**src/rtl/tpu_clkgen_pkg.sv**
```systemverilog
// Shared state encoding and sizing helper for the TPU clock/reset sequencer.
package tpu_clkgen_pkg;

    typedef enum logic [1:0] {
        ST_HOLD = 2'd0,
        ST_IDLE = 2'd1,
        ST_RUN  = 2'd2,
        ST_STEP = 2'd3
    } seq_state_t;

    // Bits needed for a counter that runs 0..n-1 (never narrower than 1 bit).
    function automatic int cnt_width(input int n);
        return (n <= 2) ? 1 : $clog2(n);
    endfunction

endpackage

```
**src/rtl/tpu_phase_counter.sv**
```systemverilog
// Divides CLOCK by HALF_PERIOD: counts 0..HALF_PERIOD-1 while enabled and
// flags the last count so the sequencer can toggle CPU_CLOCK on that edge.
module tpu_phase_counter #(
    parameter int HALF_PERIOD = 1,
    parameter int W           = 1
) (
    input  logic clk,
    input  logic rst_n,
    input  logic en,
    input  logic clr,
    output logic tc
);

    localparam logic [W-1:0] LAST = W'(HALF_PERIOD - 1);

    logic [W-1:0] cnt;

    assign tc = en && (cnt == LAST);

    // Phase count: clear has priority, wraps to 0 on the terminal count.
    always_ff @(posedge clk or negedge rst_n) begin
        if (!rst_n) begin
            cnt <= '0;
        end else if (clr) begin
            cnt <= '0;
        end else if (en) begin
            cnt <= tc ? '0 : cnt + 1'b1;
        end
    end

endmodule

```
**src/rtl/tpu_clock_sequencer.sv**
```systemverilog
// Clock/reset sequencer for the TEKITO processing unit: holds CPU_RESET low
// for HOLD_CYCLES, then produces a divided, glitch-free CPU_CLOCK under
// run / halt / single-step control, with a cycle counter and optional
// auto-halt after CYCLE_LIMIT CPU clock rises.
//
//   state   | meaning
//   --------+-----------------------------------------------------------
//   ST_HOLD | CPU_RESET held low, counting out the reset hold
//   ST_IDLE | CPU_CLOCK parked low, waiting for RUN or STEP
//   ST_RUN  | free-running CPU_CLOCK; HALT/limit stop it at a low phase
//   ST_STEP | one full CPU_CLOCK period, then back to ST_IDLE
module tpu_clock_sequencer
    import tpu_clkgen_pkg::*;
#(
    parameter int HOLD_CYCLES = 4,
    parameter int HALF_PERIOD = 1,
    parameter int CNT_W       = 16,
    parameter int CYCLE_LIMIT = 0,
    parameter int AUTO_RUN    = 1
) (
    input  logic             CLOCK,
    input  logic             RESET,
    input  logic             RUN,
    input  logic             HALT,
    input  logic             STEP,
    output logic             CPU_CLOCK,
    output logic             CPU_RESET,
    output logic [CNT_W-1:0] CYCLE_COUNT,
    output logic             RUNNING,
    output logic             LIMIT_HIT
);

    localparam int HOLD_W = cnt_width(HOLD_CYCLES);
    localparam int PH_W   = cnt_width(HALF_PERIOD);

    localparam logic [HOLD_W-1:0] HOLD_LAST = HOLD_W'(HOLD_CYCLES - 1);
    localparam logic [CNT_W-1:0]  LIMIT_VAL = CNT_W'(CYCLE_LIMIT);

    if (HOLD_CYCLES < 1) begin : g_bad_hold
        $error("tpu_clock_sequencer: HOLD_CYCLES must be at least 1");
    end
    if (HALF_PERIOD < 1) begin : g_bad_half
        $error("tpu_clock_sequencer: HALF_PERIOD must be at least 1");
    end
    if (CNT_W < 1) begin : g_bad_cnt_w
        $error("tpu_clock_sequencer: CNT_W must be at least 1");
    end
    if (CYCLE_LIMIT < 0 || (CNT_W < 31 && CYCLE_LIMIT > (1 << CNT_W) - 1)) begin : g_bad_limit
        $error("tpu_clock_sequencer: CYCLE_LIMIT does not fit in CYCLE_COUNT");
    end

    seq_state_t        state, state_nxt;
    logic [HOLD_W-1:0] hold_cnt, hold_nxt;
    logic              cpu_clock, cpu_clock_nxt;
    logic              cpu_reset, cpu_reset_nxt;
    logic              running, running_nxt;
    logic              limit_hit, limit_nxt;
    logic              halt_pending, pending_nxt;
    logic [CNT_W-1:0]  count, count_nxt;
    logic [CNT_W-1:0]  count_inc;
    logic              limit_reached;
    logic              phase_en;
    logic              phase_clr;
    logic              tc;

    // The divider only runs while a clock is being produced; a halt taken
    // in the low phase restarts the next run from a fresh phase.
    assign phase_en  = (state == ST_RUN) || (state == ST_STEP);
    assign phase_clr = !phase_en || ((state == ST_RUN) && !cpu_clock && HALT);

    assign count_inc     = count + 1'b1;
    assign limit_reached = (CYCLE_LIMIT != 0) && (count_inc == LIMIT_VAL);

    tpu_phase_counter #(
        .HALF_PERIOD (HALF_PERIOD),
        .W           (PH_W)
    ) u_phase (
        .clk   (CLOCK),
        .rst_n (RESET),
        .en    (phase_en),
        .clr   (phase_clr),
        .tc    (tc)
    );

    // State and every output are registered together so they never skew.
    always_ff @(posedge CLOCK or negedge RESET) begin
        if (!RESET) begin
            state        <= ST_HOLD;
            hold_cnt     <= '0;
            cpu_clock    <= 1'b0;
            cpu_reset    <= 1'b0;
            running      <= 1'b0;
            limit_hit    <= 1'b0;
            halt_pending <= 1'b0;
            count        <= '0;
        end else begin
            state        <= state_nxt;
            hold_cnt     <= hold_nxt;
            cpu_clock    <= cpu_clock_nxt;
            cpu_reset    <= cpu_reset_nxt;
            running      <= running_nxt;
            limit_hit    <= limit_nxt;
            halt_pending <= pending_nxt;
            count        <= count_nxt;
        end
    end

    // Next-state logic: clock edges only on the divider terminal count, and
    // a high phase always runs to completion before stopping.
    always_comb begin
        state_nxt     = state;
        hold_nxt      = hold_cnt;
        cpu_clock_nxt = cpu_clock;
        cpu_reset_nxt = cpu_reset;
        running_nxt   = running;
        limit_nxt     = limit_hit;
        pending_nxt   = halt_pending;
        count_nxt     = count;

        unique case (state)
            ST_HOLD: begin
                if (hold_cnt == HOLD_LAST) begin
                    cpu_reset_nxt = 1'b1;
                    if (AUTO_RUN != 0) begin
                        state_nxt   = ST_RUN;
                        running_nxt = 1'b1;
                    end else begin
                        state_nxt = ST_IDLE;
                    end
                end else begin
                    hold_nxt = hold_cnt + 1'b1;
                end
            end

            ST_IDLE: begin
                cpu_clock_nxt = 1'b0;
                // Once the limit has fired only a reset restarts the CPU.
                if (!HALT && !limit_hit) begin
                    if (STEP) begin
                        state_nxt   = ST_STEP;
                        running_nxt = 1'b1;
                    end else if (RUN) begin
                        state_nxt   = ST_RUN;
                        running_nxt = 1'b1;
                    end
                end
            end

            ST_RUN: begin
                if (!cpu_clock) begin
                    if (HALT) begin
                        state_nxt   = ST_IDLE;
                        running_nxt = 1'b0;
                    end else if (tc) begin
                        cpu_clock_nxt = 1'b1;
                        count_nxt     = count_inc;
                        if (limit_reached) begin
                            limit_nxt   = 1'b1;
                            pending_nxt = 1'b1;
                        end
                    end
                end else if (tc) begin
                    cpu_clock_nxt = 1'b0;
                    if (halt_pending || HALT) begin
                        state_nxt   = ST_IDLE;
                        running_nxt = 1'b0;
                        pending_nxt = 1'b0;
                    end
                end else if (HALT) begin
                    pending_nxt = 1'b1;
                end
            end

            ST_STEP: begin
                if (tc) begin
                    if (!cpu_clock) begin
                        cpu_clock_nxt = 1'b1;
                        count_nxt     = count_inc;
                        if (limit_reached) begin
                            limit_nxt = 1'b1;
                        end
                    end else begin
                        cpu_clock_nxt = 1'b0;
                        state_nxt     = ST_IDLE;
                        running_nxt   = 1'b0;
                    end
                end
            end
        endcase
    end

    assign CPU_CLOCK   = cpu_clock;
    assign CPU_RESET   = cpu_reset;
    assign CYCLE_COUNT = count;
    assign RUNNING     = running;
    assign LIMIT_HIT   = limit_hit;

endmodule

```
**config.mk**
```make
export PLATFORM = ihp-sg13g2
export DESIGN_NAME = tpu_clock_sequencer
export DESIGN_NICKNAME = d
export VERILOG_FILES = /design/src/rtl/tpu_clkgen_pkg.sv /design/src/rtl/tpu_phase_counter.sv /design/src/rtl/tpu_clock_sequencer.sv
export SDC_FILE = /design/constraint.sdc
export NUM_CORES = 1
export LEC_CHECK = 0
export BUFFER_PORTS_ARGS = -buffer_cell sg13g2_buf_2
export CORE_MARGIN = 20
export CORE_UTILIZATION = 54
export DETAILED_ROUTE_END_ITERATION = 8
export GPL_TIMING_DRIVEN = 1
export PLACE_DENSITY = 0.82
export SYNTH_ARGS = -nofsm -noshare
export SYNTH_HDL_FRONTEND = slang
export SYNTH_HIERARCHICAL = 1
export SYNTH_SLANG_ARGS = --single-unit
```
**constraint.sdc**
```tcl
create_clock -name CLOCK -period 2.6 [get_ports CLOCK]
set_clock_uncertainty 0.05 [all_clocks]
set_input_delay 0.13 -clock CLOCK [delete_from_list [all_inputs] [get_ports CLOCK]]
set_output_delay 0.13 -clock CLOCK [all_outputs]
set_load 0.05 [all_outputs]
```
After elaboration in Yosys (flattened, before gate mapping)
Cells that the tools add are included.
Word-level totals
  logic and storage cells: 91
  flip-flop bits (word level): 25
  output and inout bits: 20
Operators by class
  equality and inequality tests: 17
  add/subtract/negate cells: 3
  reduce and logical (&&, ||, !) cells: 20
  bitwise gates (word level): 2
  multiplexer cells: 41
Operators by type and width (count)
  two-way mux 16 bit: 5
  case mux 16 bit (2 select lines): 1
  two-way mux 1 bit: 22
  two-way mux 2 bit: 10
  adder 16 x 1 -> 16 bit, second input constant: 1
  != test 2 bit, second input constant: 7
  case mux 2 bit (4 select lines): 1
  AND reduction 8 bit: 1
  == test 2 bit, second input constant: 3
  != test 3 x 2 -> 1 bit, second input constant: 2
  != test 3 bit, second input constant: 2
  AND reduction 2 bit: 3
  AND reduction 6 bit: 1
  nonzero test 2 bit: 3
  != test 2 x 1 -> 1 bit, second input constant: 2
  case mux 1 bit (4 select lines): 1
  AND reduction 4 bit: 1
  logical AND 1 bit: 3
  zero test 1 bit: 3
  logical OR 1 bit: 3
  case mux 1 bit (3 select lines): 1
  nonzero test 3 bit: 1
  adder 2 x 1 -> 2 bit, second input constant: 1
  == test 2 x 1 -> 1 bit, second input constant: 1
  other kinds (3): 4

Depth between registers and ports, before layout
Gate-level depths: netlist of the first run.
  word-level depth: 7
  mapped depth: 6
  mapped depth without buffers: 4

Cells and area by module
The synthesis of the first run kept the hierarchy.
Modules (own cells, without submodules)
  tpu_clock_sequencer: cells each 107, times used 1, area an instance 2043.0 um^2
  tpu_phase_counter: cells each 4, times used 1, area an instance 81.6 um^2

Worst setup path after synthesis of the first run
Ideal clock, no wire load.
  path type: register to register
  start: register state[1]
  end: register count[14], in the netlist CYCLE_COUNT[14]
  clock period less this slack: 1252 ps
  stages on the path, launching flop included: 6
  setup slack: 1348 ps
  buffers on the path: 1
  arrival time: 1072 ps
  cell sequence: dfrbpq_1 > nor2b_1 > nand4_1 > buf_4 > nor4_1 > xor2_1
On the way
  word-level cells in the longest chain between the ends: 5
  elaborated cells on any way between the ends: 12
  classes of those cells: eq/ne (7); mux (1); reduce/logical (4)
RTL lines
  start, declared: RTL line tpu_clock_sequencer.sv:52  | seq_state_t state, state_nxt;
  start signal, assigned: RTL line tpu_clock_sequencer.sv:97  | state <= state_nxt;
  == test 2 bit: RTL line tpu_clock_sequencer.sv:68  | assign phase_en = (state == ST_RUN) || (state == ST_STEP);
  logical OR 1 bit (*): RTL line tpu_clock_sequencer.sv:68
  logical AND 1 bit (*): RTL line tpu_phase_counter.sv:18  | assign tc = en && (cnt == LAST);
  named net tc: RTL line tpu_clock_sequencer.sv:64  | logic tc;
  != test 2 x 1 -> 1 bit (no source line)
  AND reduction 6 bit (no source line) (*)
  end signal, assigned: RTL line tpu_clock_sequencer.sv:104  | count <= count_nxt;
  end, declared: RTL line tpu_clock_sequencer.sv:59  | logic [CNT_W-1:0] count, count_nxt;
Mark *: on every way through the listed nets, which the timed path passes. The rest lies on a longest branch.
A chain may end at the register's enable or synchronous reset.

Worst setup path after layout of the first run
  start: register state[1]
  end: register count[6], in the netlist CYCLE_COUNT[6]
The elaborated chain is that of the path after synthesis.

==> results of run 1 <==
worst min-delay path, stage by stage:
cell and delay, ns:
buf_2 0.08, a21oi_1 0.07, a21oi_1 0.03
worst paths after layout:
check | start | end | slack (ns)
setup / recovery | state[1] | CYCLE_COUNT[6] | 1.00
max in group asynchronous | RESET | CYCLE_COUNT[12] | 1.94
hold / removal | HALT | halt_pending | 0.08
hold reg to reg | hold_cnt[0] | hold_cnt[0] | 0.24
setup reg to reg | state[1] | CYCLE_COUNT[6] | 1.00
min in group asynchronous | RESET | CYCLE_COUNT[1] | 0.10
Yosys cell counts:
| master | n | area, um^2 |
|---|---|---|
| dfrbpq_1 | 24 | 1176 |
| xor2_1 | 10 | 145.2 |
| inv_1 | 9 | 48.99 |
| nor3_2 | 7 | 114.3 |
| nor4_1 | 7 | 76.20 |
| xnor2_1 | 6 | 87.09 |
| a21oi_1 | 5 | 45.36 |
| o21ai_1 | 5 | 45.36 |
| nand3_1 | 4 | 36.29 |
| nand4_1 | 4 | 43.55 |
| nor2_1 | 4 | 29.03 |
| nor2b_1 | 4 | 36.29 |
| nand2_1 | 3 | 21.77 |
| nor3_1 | 3 | 27.22 |
| and2_1 | 2 | 18.14 |
| and4_1 | 2 | 29.03 |
| buf_4 | 2 | 29.03 |
| a21o_1 | 1 | 12.70 |
| and3_1 | 1 | 12.70 |
| buf_1 | 1 | 7.258 |
| buf_2 | 1 | 9.072 |
| buf_8 | 1 | 23.59 |
| inv_2 | 1 | 7.258 |
| nand2b_2 | 1 | 14.52 |
| or2_1 | 1 | 9.072 |
| or3_1 | 1 | 12.70 |
| tielo | 1 | 7.258 |
placed cells by master, fill, tap and decap left out:
cell	instances
and2_1	2
dfrbpq_1	24
xor2_1	10
nand2b_2	1
a21o_1	1
inv_1	9
or3_1	1
nand3_1	4
tielo	1
and4_1	2
o21ai_1	5
or2_1	1
nor2b_1	4
nor3_2	7
nand2_1	3
nor4_1	7
xnor2_1	6
nand4_1	4
nor3_1	3
a21oi_1	5
nor2_1	4
and3_1	1
inv_2	1
buf_1	7
buf_2	28
layout make-up:
type,count,area [um^2],area share (%)
clock buffer,5,45.36,1.922
sequential,24,1176,49.81
timing repair buffer,30,259.5,10.99
inverter,10,56.25,2.383
multi-input combinational,71,816.5,34.59
tie,1,7.258,0.3075
stage by stage:
step	area [um^2]	hold WS, ns
2_1_floorplan	2125	0.1770
3_3_place_gp	2315	0.2164
3_5_place_dp	2315	0.2286
4_1_cts	2361	0.07486
5_1_grt	2361	0.07226
6_report	2361	0.08436
layer usage:
| metal | vias to the layer above | part of all wire [%] |
|---|---|---|
| Metal1 | 457 | - |
| Metal2 | 398 | 55 |
| Metal5 | - | 0.37 |
| Metal3 | 27 | 40 |
| Metal4 | 2 | 4.5 |
flip-flops by register name (all words and copies together) (netlist names):
register,cells
u_phase/cnt,1
state,2
CYCLE_COUNT,16
halt_pending,1
hold_cnt,2
CPU_RESET,1
CPU_CLOCK,1
power breakdown:
part,total (uW),internal [uW],switching [uW]
logic,415,133,282
clock network,107,38.4,69.0
registers,704,635,69.3
total,1230,806,420
logic make-up (layout without fill, tap and decap cells):
group | after synthesis | after routing | share of synthesized area, %
AO/OA/AOI/OAI | 11 | 11 | 4.868
flip-flops | 24 | 24 | 55.34
other | 1 | 1 | 0.3416
XOR/XNOR | 16 | 16 | 10.93
AND/OR/NAND/NOR | 44 | 44 | 22.63
buffers and inverters | 15 | 45 | 5.892
==> reports/qor.csv, run 1 <==
stage,metric,value,unit
cts,Worst-Skew Late Latency,0.20,ns
drt,wl on Metal2,1.966,mm
pwr,pwr/cell area,519.5,nW/um^2
die,# rows,15,
critical_path,CP required,2.62,ns
cts,buffer count from post-CTS setup fixing,0,
global_route,first-pass GRT wire length,5.738,mm
drt,first-pass detailed-route iteration total,4,
die,n_taps,0,
die,core area,3538,um^2
flow_run,maxcap violations,0,
critical_path,Slowest cell on crit path,dfrbpq_1,
global_route,Metal2 Resource Use GR,13.90,%
cts,H-tree Lvls,2,
layout,filler cell count,173,
layout,fin cells,141,
critical_path,critical path cell sequence,nor2b_1 > nand4_1 > buf_1 > buf_1 > nor4_1 > xor2_1,
drt,DR WL/cell,25.17,um
critical_path,cell depth of the worst flop-to-flop path,6,
cts,CTS tree,done,
placement,Detail Placement HPWL,2.879,mm
sta,final count of pins violating max slew,0,
global_route,grt Metal4 use,0.1829,%
pwr,"IR drop worst, VDD",5.431,mV
critical_path,critical path class,register to register,
drt,Metal4 WL post-DR,160,um
cts,clock slew at reported path FFs,0.07,ns
sta,"Worst Setup Slack, final",1.001,ns
sta,Fmax,625.4,MHz
cts,cts hold-fix bufs,0,
critical_path,CP Depth,6,
placement,Post-Place Cells,136,
logic_synthesis,Mapped Nets,116,
cts,clock sink total,24,
sta,Worst-Margin Slew,0.3633,ns
pwr,total power,1226,uW
layout,Post-Route Utilization,66.72,%
sta,Final min period,1.599,ns
global_route,antenna violations before repair,0,
drt,Via-to-Cell Ratio,6.270,
hold_path,WHS Path Cells,3,
cts,clock buffer count from CTS,5,
critical_path,Crit path arrival time,1.62,ns
cts,clock buffer depth,2,
drt,DR WL Metal3,1.408,mm
sta,final period utilization,61.50,%
critical_path,CP bufs+invs,2,
global_route,Metal3 Usage GRT,7.048,%
global_route,largest net degree at the start of global routing,9,
logic_synthesis,syn avg cell area,19.14,um^2
critical_path,crit-path max cell delay,0.25,ns
hold_path,Hold Crit Class,primary input to register,
critical_path,Startpoint Class,register,
global_route,vias in the first global route,898,
sta,Setup Viol. Count Final,0,
logic_synthesis,"Distinct cells, synth",27,
sta,relative slew slack,85.51,%
drt,Routed Antenna Nets,0,
critical_path,cell mode on critical path,buf_1,
layout,Layout Area Growth over Synthesis,11.10,%
logic_synthesis,sequential area share after synthesis,55.34,%
drt,DRC viols,0,
critical_path,CP Max Fanout,8,
layout,fraction of layout cells with a size suffix above 1,26.24,%
run_status,status,finished clean,
cts,post-CTS sizing,0,
die,Initial Util,60.05,%
sta,RSZ-0062 raised after global routing,no,
critical_path,"CP delay by family, top",simple AND/OR/NAND/NOR gates,
die,die footprint,10550,um^2
drt,Detailed Route WL,3.549,mm
sta,final hold vios,0,
logic_synthesis,Post-Syn Area,2125,um^2
placement,dpl ws,1.064,ns
die,die span in x,102.7,um
die,# IOs,25,
drt,routed via count,884,
pwr,leakage power,0.08474,uW
layout,n_diodes,0,
placement,RD Place Congestion,0.5150,
placement,IO Port Bufs,23,
layout,nets@finish,148,
logic_synthesis,Synth Register Bits,24,
cts,CTS root buffer,buf_2,
global_route,Global Route Usage Sum,5.046,%
global_route,GRT Residual Overflow,0,
die,Die H,102.7,um
critical_path,critical path endpoint category,register,
logic_synthesis,yosys warns,4,
sta,max-fanout violation count,0,
drt,1st-iter DRT viols,62,
logic_synthesis,Mapped Cells,111,
sta,setup TNS,0,ns
global_route,layer with the highest usage,Metal2,
(Power assumes the default switching activity.)
==> run 2, diff against run 1 <==
Settings changed: CORE_UTILIZATION 54 to 49, PLACE_DENSITY 0.82 to 0.79.
Clock period 2.6 ns to 1.4 ns, I/O delays scaled along.
==> run 2 against run 1 <==
Sequential power grew 85%. Setup slack lost 0.88 ns. Global-route usage shrank 0.19 points. Combinational power grew 92%. Sequential cell count is the same. Critical path depth is the same. Die area grew 6.2%. Register-to-register slack lost 0.88 ns. Clock-buffer cell count is the same. Critical endpoint is now CYCLE_COUNT[15].
==> reports/qor.csv, run 2 (synthesis results as in run 1) <==
stage,metric,value,unit
global_route,GRT Residual Overflow,0,
layout,Post-Route Utilization,60.89,%
cts,clock slew at reported path FFs,0.07,ns
cts,CTS tree,done,
sta,RSZ-0062 raised after global routing,no,
pwr,Sw Share,34.05,%
global_route,first-pass GRT wire length,5.752,mm
cts,clock buffer depth,2,
drt,Detailed Route WL,3.558,mm
pwr,"IR drop worst, VDD",6.402,mV
run_status,status,finished clean,
pwr,leakage power,0.1056,uW
die,n_taps,0,
sta,Hold WS,0.02905,ns
critical_path,Startpoint Class,register,
placement,Detail Placement HPWL,2.782,mm
critical_path,CP bufs+invs,2,
cts,clock buffer count from CTS,5,
die,die span in x,105.9,um
global_route,largest net degree at the start of global routing,9,
sta,final hold vios,0,
critical_path,CP Depth,6,
layout,filler cell count,217,
sta,final period utilization,91.12,%
pwr,Clock Power Share,9.0,%
sta,relative slew slack,88.93,%
pwr,total power,2305,uW
die,# rows,16,
critical_path,CP Max Fanout,6,
layout,max reg flops,16,
critical_path,"CP delay by family, top",simple AND/OR/NAND/NOR gates,
critical_path,crit-path max cell delay,0.24,ns
drt,first-pass detailed-route iteration total,3,
critical_path,critical path class,register to register,
sta,max-fanout violation count,0,
global_route,Global Route Usage Sum,4.860,%
critical_path,Crit path arrival time,1.30,ns
layout,nets@finish,152,
critical_path,critical path endpoint category,register,
sta,setup TNS,0,ns
layout,register area,1176,um^2
critical_path,CP required,1.43,ns
layout,fraction of layout cells with a size suffix above 1,27.59,%
critical_path,Slowest cell on crit path,dfrbpq_1,
cts,Worst-Skew Late Latency,0.20,ns
pwr,pwr/cell area,958.6,nW/um^2
drt,DRC viols,0,
drt,routed via count,834,
drt,Routed Antenna Nets,0,
hold_path,Hold Crit Class,primary input to register,
placement,RD Place Congestion,0.5083,
cts,CTS root buffer,buf_2,
layout,"most common cell after layout, fill and taps aside",buf_2,
pwr,Seq pwr share,56.3,%
drt,Via-to-Cell Ratio,5.752,
pwr,cell-internal power,1520,uW
layout,n_diodes,0,
die,core area,3948,um^2
hold_path,WHS Path Cells,3,
die,die footprint,11200,um^2
global_route,antenna violations before repair,0,
die,# IOs,25,
die,Die H,105.9,um
cts,clock sink total,24,
layout,Layout Area Growth over Synthesis,13.15,%
cts,cts hold-fix bufs,0,
flow_run,maxcap violations,0,
drt,DR WL/cell,24.54,um
pwr,Comb power frac,34.6,%
sta,final count of pins violating max slew,0,
pwr,P_sw,784.6,uW
critical_path,critical path cell sequence,nor2b_1 > nand4_1 > buf_2 > buf_1 > nor4_1 > xor2_1,
sta,Setup Viol. Count Final,0,
layout,most frequent cells in the layout,"buf_2, dfrbpq_1, xor2_1",
sta,Final min period,1.276,ns
cts,H-tree Lvls,2,
drt,1st-iter DRT viols,37,
sta,Fmax,783.9,MHz
layout,Multi-input gate area,827.4,um^2
critical_path,cell depth of the worst flop-to-flop path,6,
placement,IO Port Bufs,23,
sta,Worst-Margin Slew,0.2775,ns
die,Initial Util,53.81,%
global_route,vias in the first global route,882,
run 2: changes by cell type in the layout (fill, tap and decap cells not counted):
cell | before | now
buf_1 | 7 | 9
buf_2 | 28 | 30
nor4_1 | 7 | 6
nor4_2 | 0 | 1
run 2: power groups by stage:
stage / clock network [uW] / logic, uW / registers [uW]
2_1_floorplan: 0 / 397 / 1520
3_3_place_gp: 0 / 772 / 1310
3_5_place_dp: 0 / 793 / 1320
4_1_cts: 212 / 796 / 1300
5_1_grt: 238 / 870 / 1320
6_report: 208 / 798 / 1300
run 2: cell type report:
type,count,area share (%)
clock buffers,5,1.887
inverters,10,2.340
multi-input cells,71,34.42
flip-flops and latches,24,48.91
tie cells,1,0.3019
repair buffers,34,12.15
run 2: final timing paths:
kind,start,endpoint,slack [ns]
max reg2reg,state[1],CYCLE_COUNT[15],0.12
max,state[1],CYCLE_COUNT[15],0.12
min in group asynchronous,RESET,CYCLE_COUNT[5],0.06
min,HALT,halt_pending,0.03
max in group asynchronous,RESET,state[1],0.94
min reg2reg,hold_cnt[0],hold_cnt[0],0.24
run 2: tightest hold or removal path, delay by kind of cell:
family,cells,cell delay (ns)
compound gates,2,0.10
buf+inv,1,0.08
run 2: through the flow:
step	cell area, um^2	std cells	setup slack, ns
after global routing	2404	145	0.02509
final	2404	145	0.1243
after detailed placement	2339	139	0.1293
after global placement	2339	139	0.2256
after floorplan	2125	111	0.1485
after CTS	2384	144	0.1101
run 2: metal layers:
| layer | up-vias | global-route usage, % | routed length [um] |
|---|---|---|---|
| Metal1 | 467 | - | - |
| Metal2 | 355 | 13.30 | 2095 |
| Metal3 | 12 | 6.975 | 1407 |
| Metal4 | 0 | 0 | 55 |
| Metal5 | - | 0 | 0 |
run 2: repair_timing:
item	4_1_cts	5_1_grt
setup buffers	0	1
resized for setup	0	1
endpoints found under the setup margin	0	3
==> run 3, diff against run 2 <==
Settings changed: PLACE_DENSITY 0.79 to default, PLACE_DENSITY_LB_ADDON from default to 0.12.
==> run 3 against run 2 <==
First-iteration DRC count is 19% lower. Setup slack worse by 0.040 ns. Combinational power is 0.6% higher. Core utilization is 0.23 points higher. Critical path type unchanged. Largest power group unchanged.
==> reports/qor.csv, run 3 (synthesis results as in run 1) <==
stage,metric,value,unit
run_status,status,finished clean,
layout,most frequent cells in the layout,"buf_2, dfrbpq_1, xor2_1, buf_1, inv_1",
cts,Worst-Skew Late Latency,0.19,ns
pwr,cell-internal power,1524,uW
critical_path,r2r startpoint,state[0],
critical_path,CP required,1.42,ns
pwr,Clock Power Share,8.9,%
layout,filler cell count,202,
pwr,"IR drop worst, VDD",7.774,mV
critical_path,RR Endpoint,CYCLE_COUNT[6],
sta,relative slew slack,88.79,%
critical_path,"CP delay by family, top",simple AND/OR/NAND/NOR gates,
global_route,antenna violations before repair,0,
critical_path,CP bufs+invs,1,
die,Initial Util,53.81,%
placement,IO Port Bufs,23,
cts,H-tree Lvls,2,
sta,Final min period,1.316,ns
die,Die H,105.9,um
critical_path,Slowest cell on crit path,dfrbpq_1,
die,n_taps,0,
drt,Routed Antenna Nets,0,
layout,register area,1176,um^2
sta,RSZ-0062 raised after global routing,no,
cts,clock slew at reported path FFs,0.07,ns
sta,setup TNS,0,ns
drt,DRC viols,0,
cts,post-CTS sizing,0,
drt,1st-iter DRT viols,30,
drt,Via-to-Cell Ratio,5.952,
layout,max reg flops,16,
pwr,Comb power frac,34.9,%
die,# rows,16,
die,die footprint,11200,um^2
layout,Multi-input gate area,816.5,um^2
layout,Layout Area Growth over Synthesis,13.58,%
critical_path,Crit. Startpoint,state[0],
critical_path,cell depth of the worst flop-to-flop path,5,
sta,max-fanout violation count,0,
cts,CTS root buffer,buf_2,
global_route,largest net degree at the start of global routing,9,
die,# IOs,25,
pwr,leakage power,0.1079,uW
global_route,vias in the first global route,939,
global_route,GRT Residual Overflow,0,
placement,Detail Placement HPWL,2.616,mm
critical_path,critical path class,register to register,
critical_path,critical path endpoint category,register,
sta,Setup Viol. Count Final,0,
placement,RD Place Congestion,0.5076,
die,core area,3948,um^2
die,die span in x,105.9,um
pwr,P_sw,774.6,uW
critical_path,Reg2Reg Setup Slack,0.08,ns
critical_path,Crit path arrival time,1.33,ns
hold_path,hold path startpoint,HALT,
cts,clock buffer count from CTS,5,
sta,final hold vios,0,
hold_path,worst hold path endpoint,halt_pending,
cts,clock sink total,24,
sta,final period utilization,94.01,%
pwr,Seq pwr share,56.1,%
drt,DR WL/cell,22.55,um
hold_path,Hold Crit Class,primary input to register,
hold_path,WHS Path Cells,3,
sta,final count of pins violating max slew,0,
global_route,first-pass GRT wire length,5.392,mm
cts,CTS tree,done,
global_route,layer with the highest usage,Metal2,
pwr,Sw Share,33.70,%
critical_path,critical path cell sequence,nand2b_2 > nand4_1 > buf_1 > nor4_1 > xor2_1,
layout,nets@finish,153,
global_route,Metal2 Resource Use GR,10.86,%
flow_run,maxcap violations,0,
global_route,Metal3 Usage GRT,7.438,%
sta,"Worst Setup Slack, final",0.08393,ns
placement,dpl ws,0.09194,ns
sta,Worst-Margin Slew,0.2810,ns
sta,Fmax,759.8,MHz
drt,first-pass detailed-route iteration total,4,
layout,"most common cell after layout, fill and taps aside",buf_2,
layout,fraction of layout cells with a size suffix above 1,26.03,%
critical_path,Startpoint Class,register,
critical_path,CP Max Fanout,7,
critical_path,crit-path max cell delay,0.25,ns
global_route,grt Metal4 use,0,%
drt,Detailed Route WL,3.293,mm
pwr,pwr/cell area,952.5,nW/um^2
cts,clock buffer depth,2,
drt,routed via count,869,
layout,n_diodes,0,
global_route,Global Route Usage Sum,4.470,%
==> run 3: cell types whose count changed in the layout (fill, tap and decap cells not counted), sizes merged <==
cell	previous run	this run
dlygate4sd3	0	1
==> run 3: what timing repair did <==
action	in CTS	in global routing
setup buffers	0	0
hold buffers	0	1
hold endpoints to repair	0	1
==> run 3: worst max-delay path by stage <==
stage               slack (ns)              end  depth (start not counted)
floorplan                 0.15  CYCLE_COUNT[14]                          5
global placement          0.14   CYCLE_COUNT[9]                          5
detailed placement        0.09   CYCLE_COUNT[6]                          5
CTS                       0.07   CYCLE_COUNT[6]                          5
global route             0.004   CYCLE_COUNT[6]                          5
finish                    0.08   CYCLE_COUNT[6]                          5
==> run 3: power groups by stage <==
stage | combinational (uW) | sequential, uW | clock [uW]
after floorplan | 397 | 1520 | 0
after global placement | 797 | 1300 | 0
after detailed placement | 807 | 1310 | 0
after CTS | 814 | 1290 | 216
after global routing | 873 | 1310 | 248
final | 803 | 1290 | 205
==> run 3: cell type report <==
class                   instances  area share, %
clock buffers                   5          1.880
inverters                      10          2.331
tie cells                       1         0.3008
flip-flops and latches         24          48.72
repair buffers                 35          12.93
multi-input cells              71          33.83
==> run 3: per-layer routing <==
layer	vias to the layer above	wire [um]
Metal4	0	70
Metal3	20	1545
Metal2	383	1677
Metal1	466	-
Metal5	-	0
==> run 3: worst min-delay path, stage by stage <==
cell and delay (ns):
buf_2 0.08, a21oi_1 0.07, a21oi_1 0.03
==> run 3: stage by stage <==
| stage | util (%) | area [um^2] | hold WS [ns] | power [uW] | std cells |
|---|---|---|---|---|---|
| after floorplan | - | 2125 | 0.1170 | 1917 | 111 |
| after global placement | 59.56 | 2351 | 0.2157 | 2096 | 140 |
| after detailed placement | 59.56 | 2351 | 0.2219 | 2119 | 140 |
| after CTS | 60.71 | 2397 | 0.01557 | 2321 | 145 |
| after global routing | 61.12 | 2413 | 0.01584 | 2429 | 146 |
| final | 61.12 | 2413 | 0.03310 | 2298 | 146 |
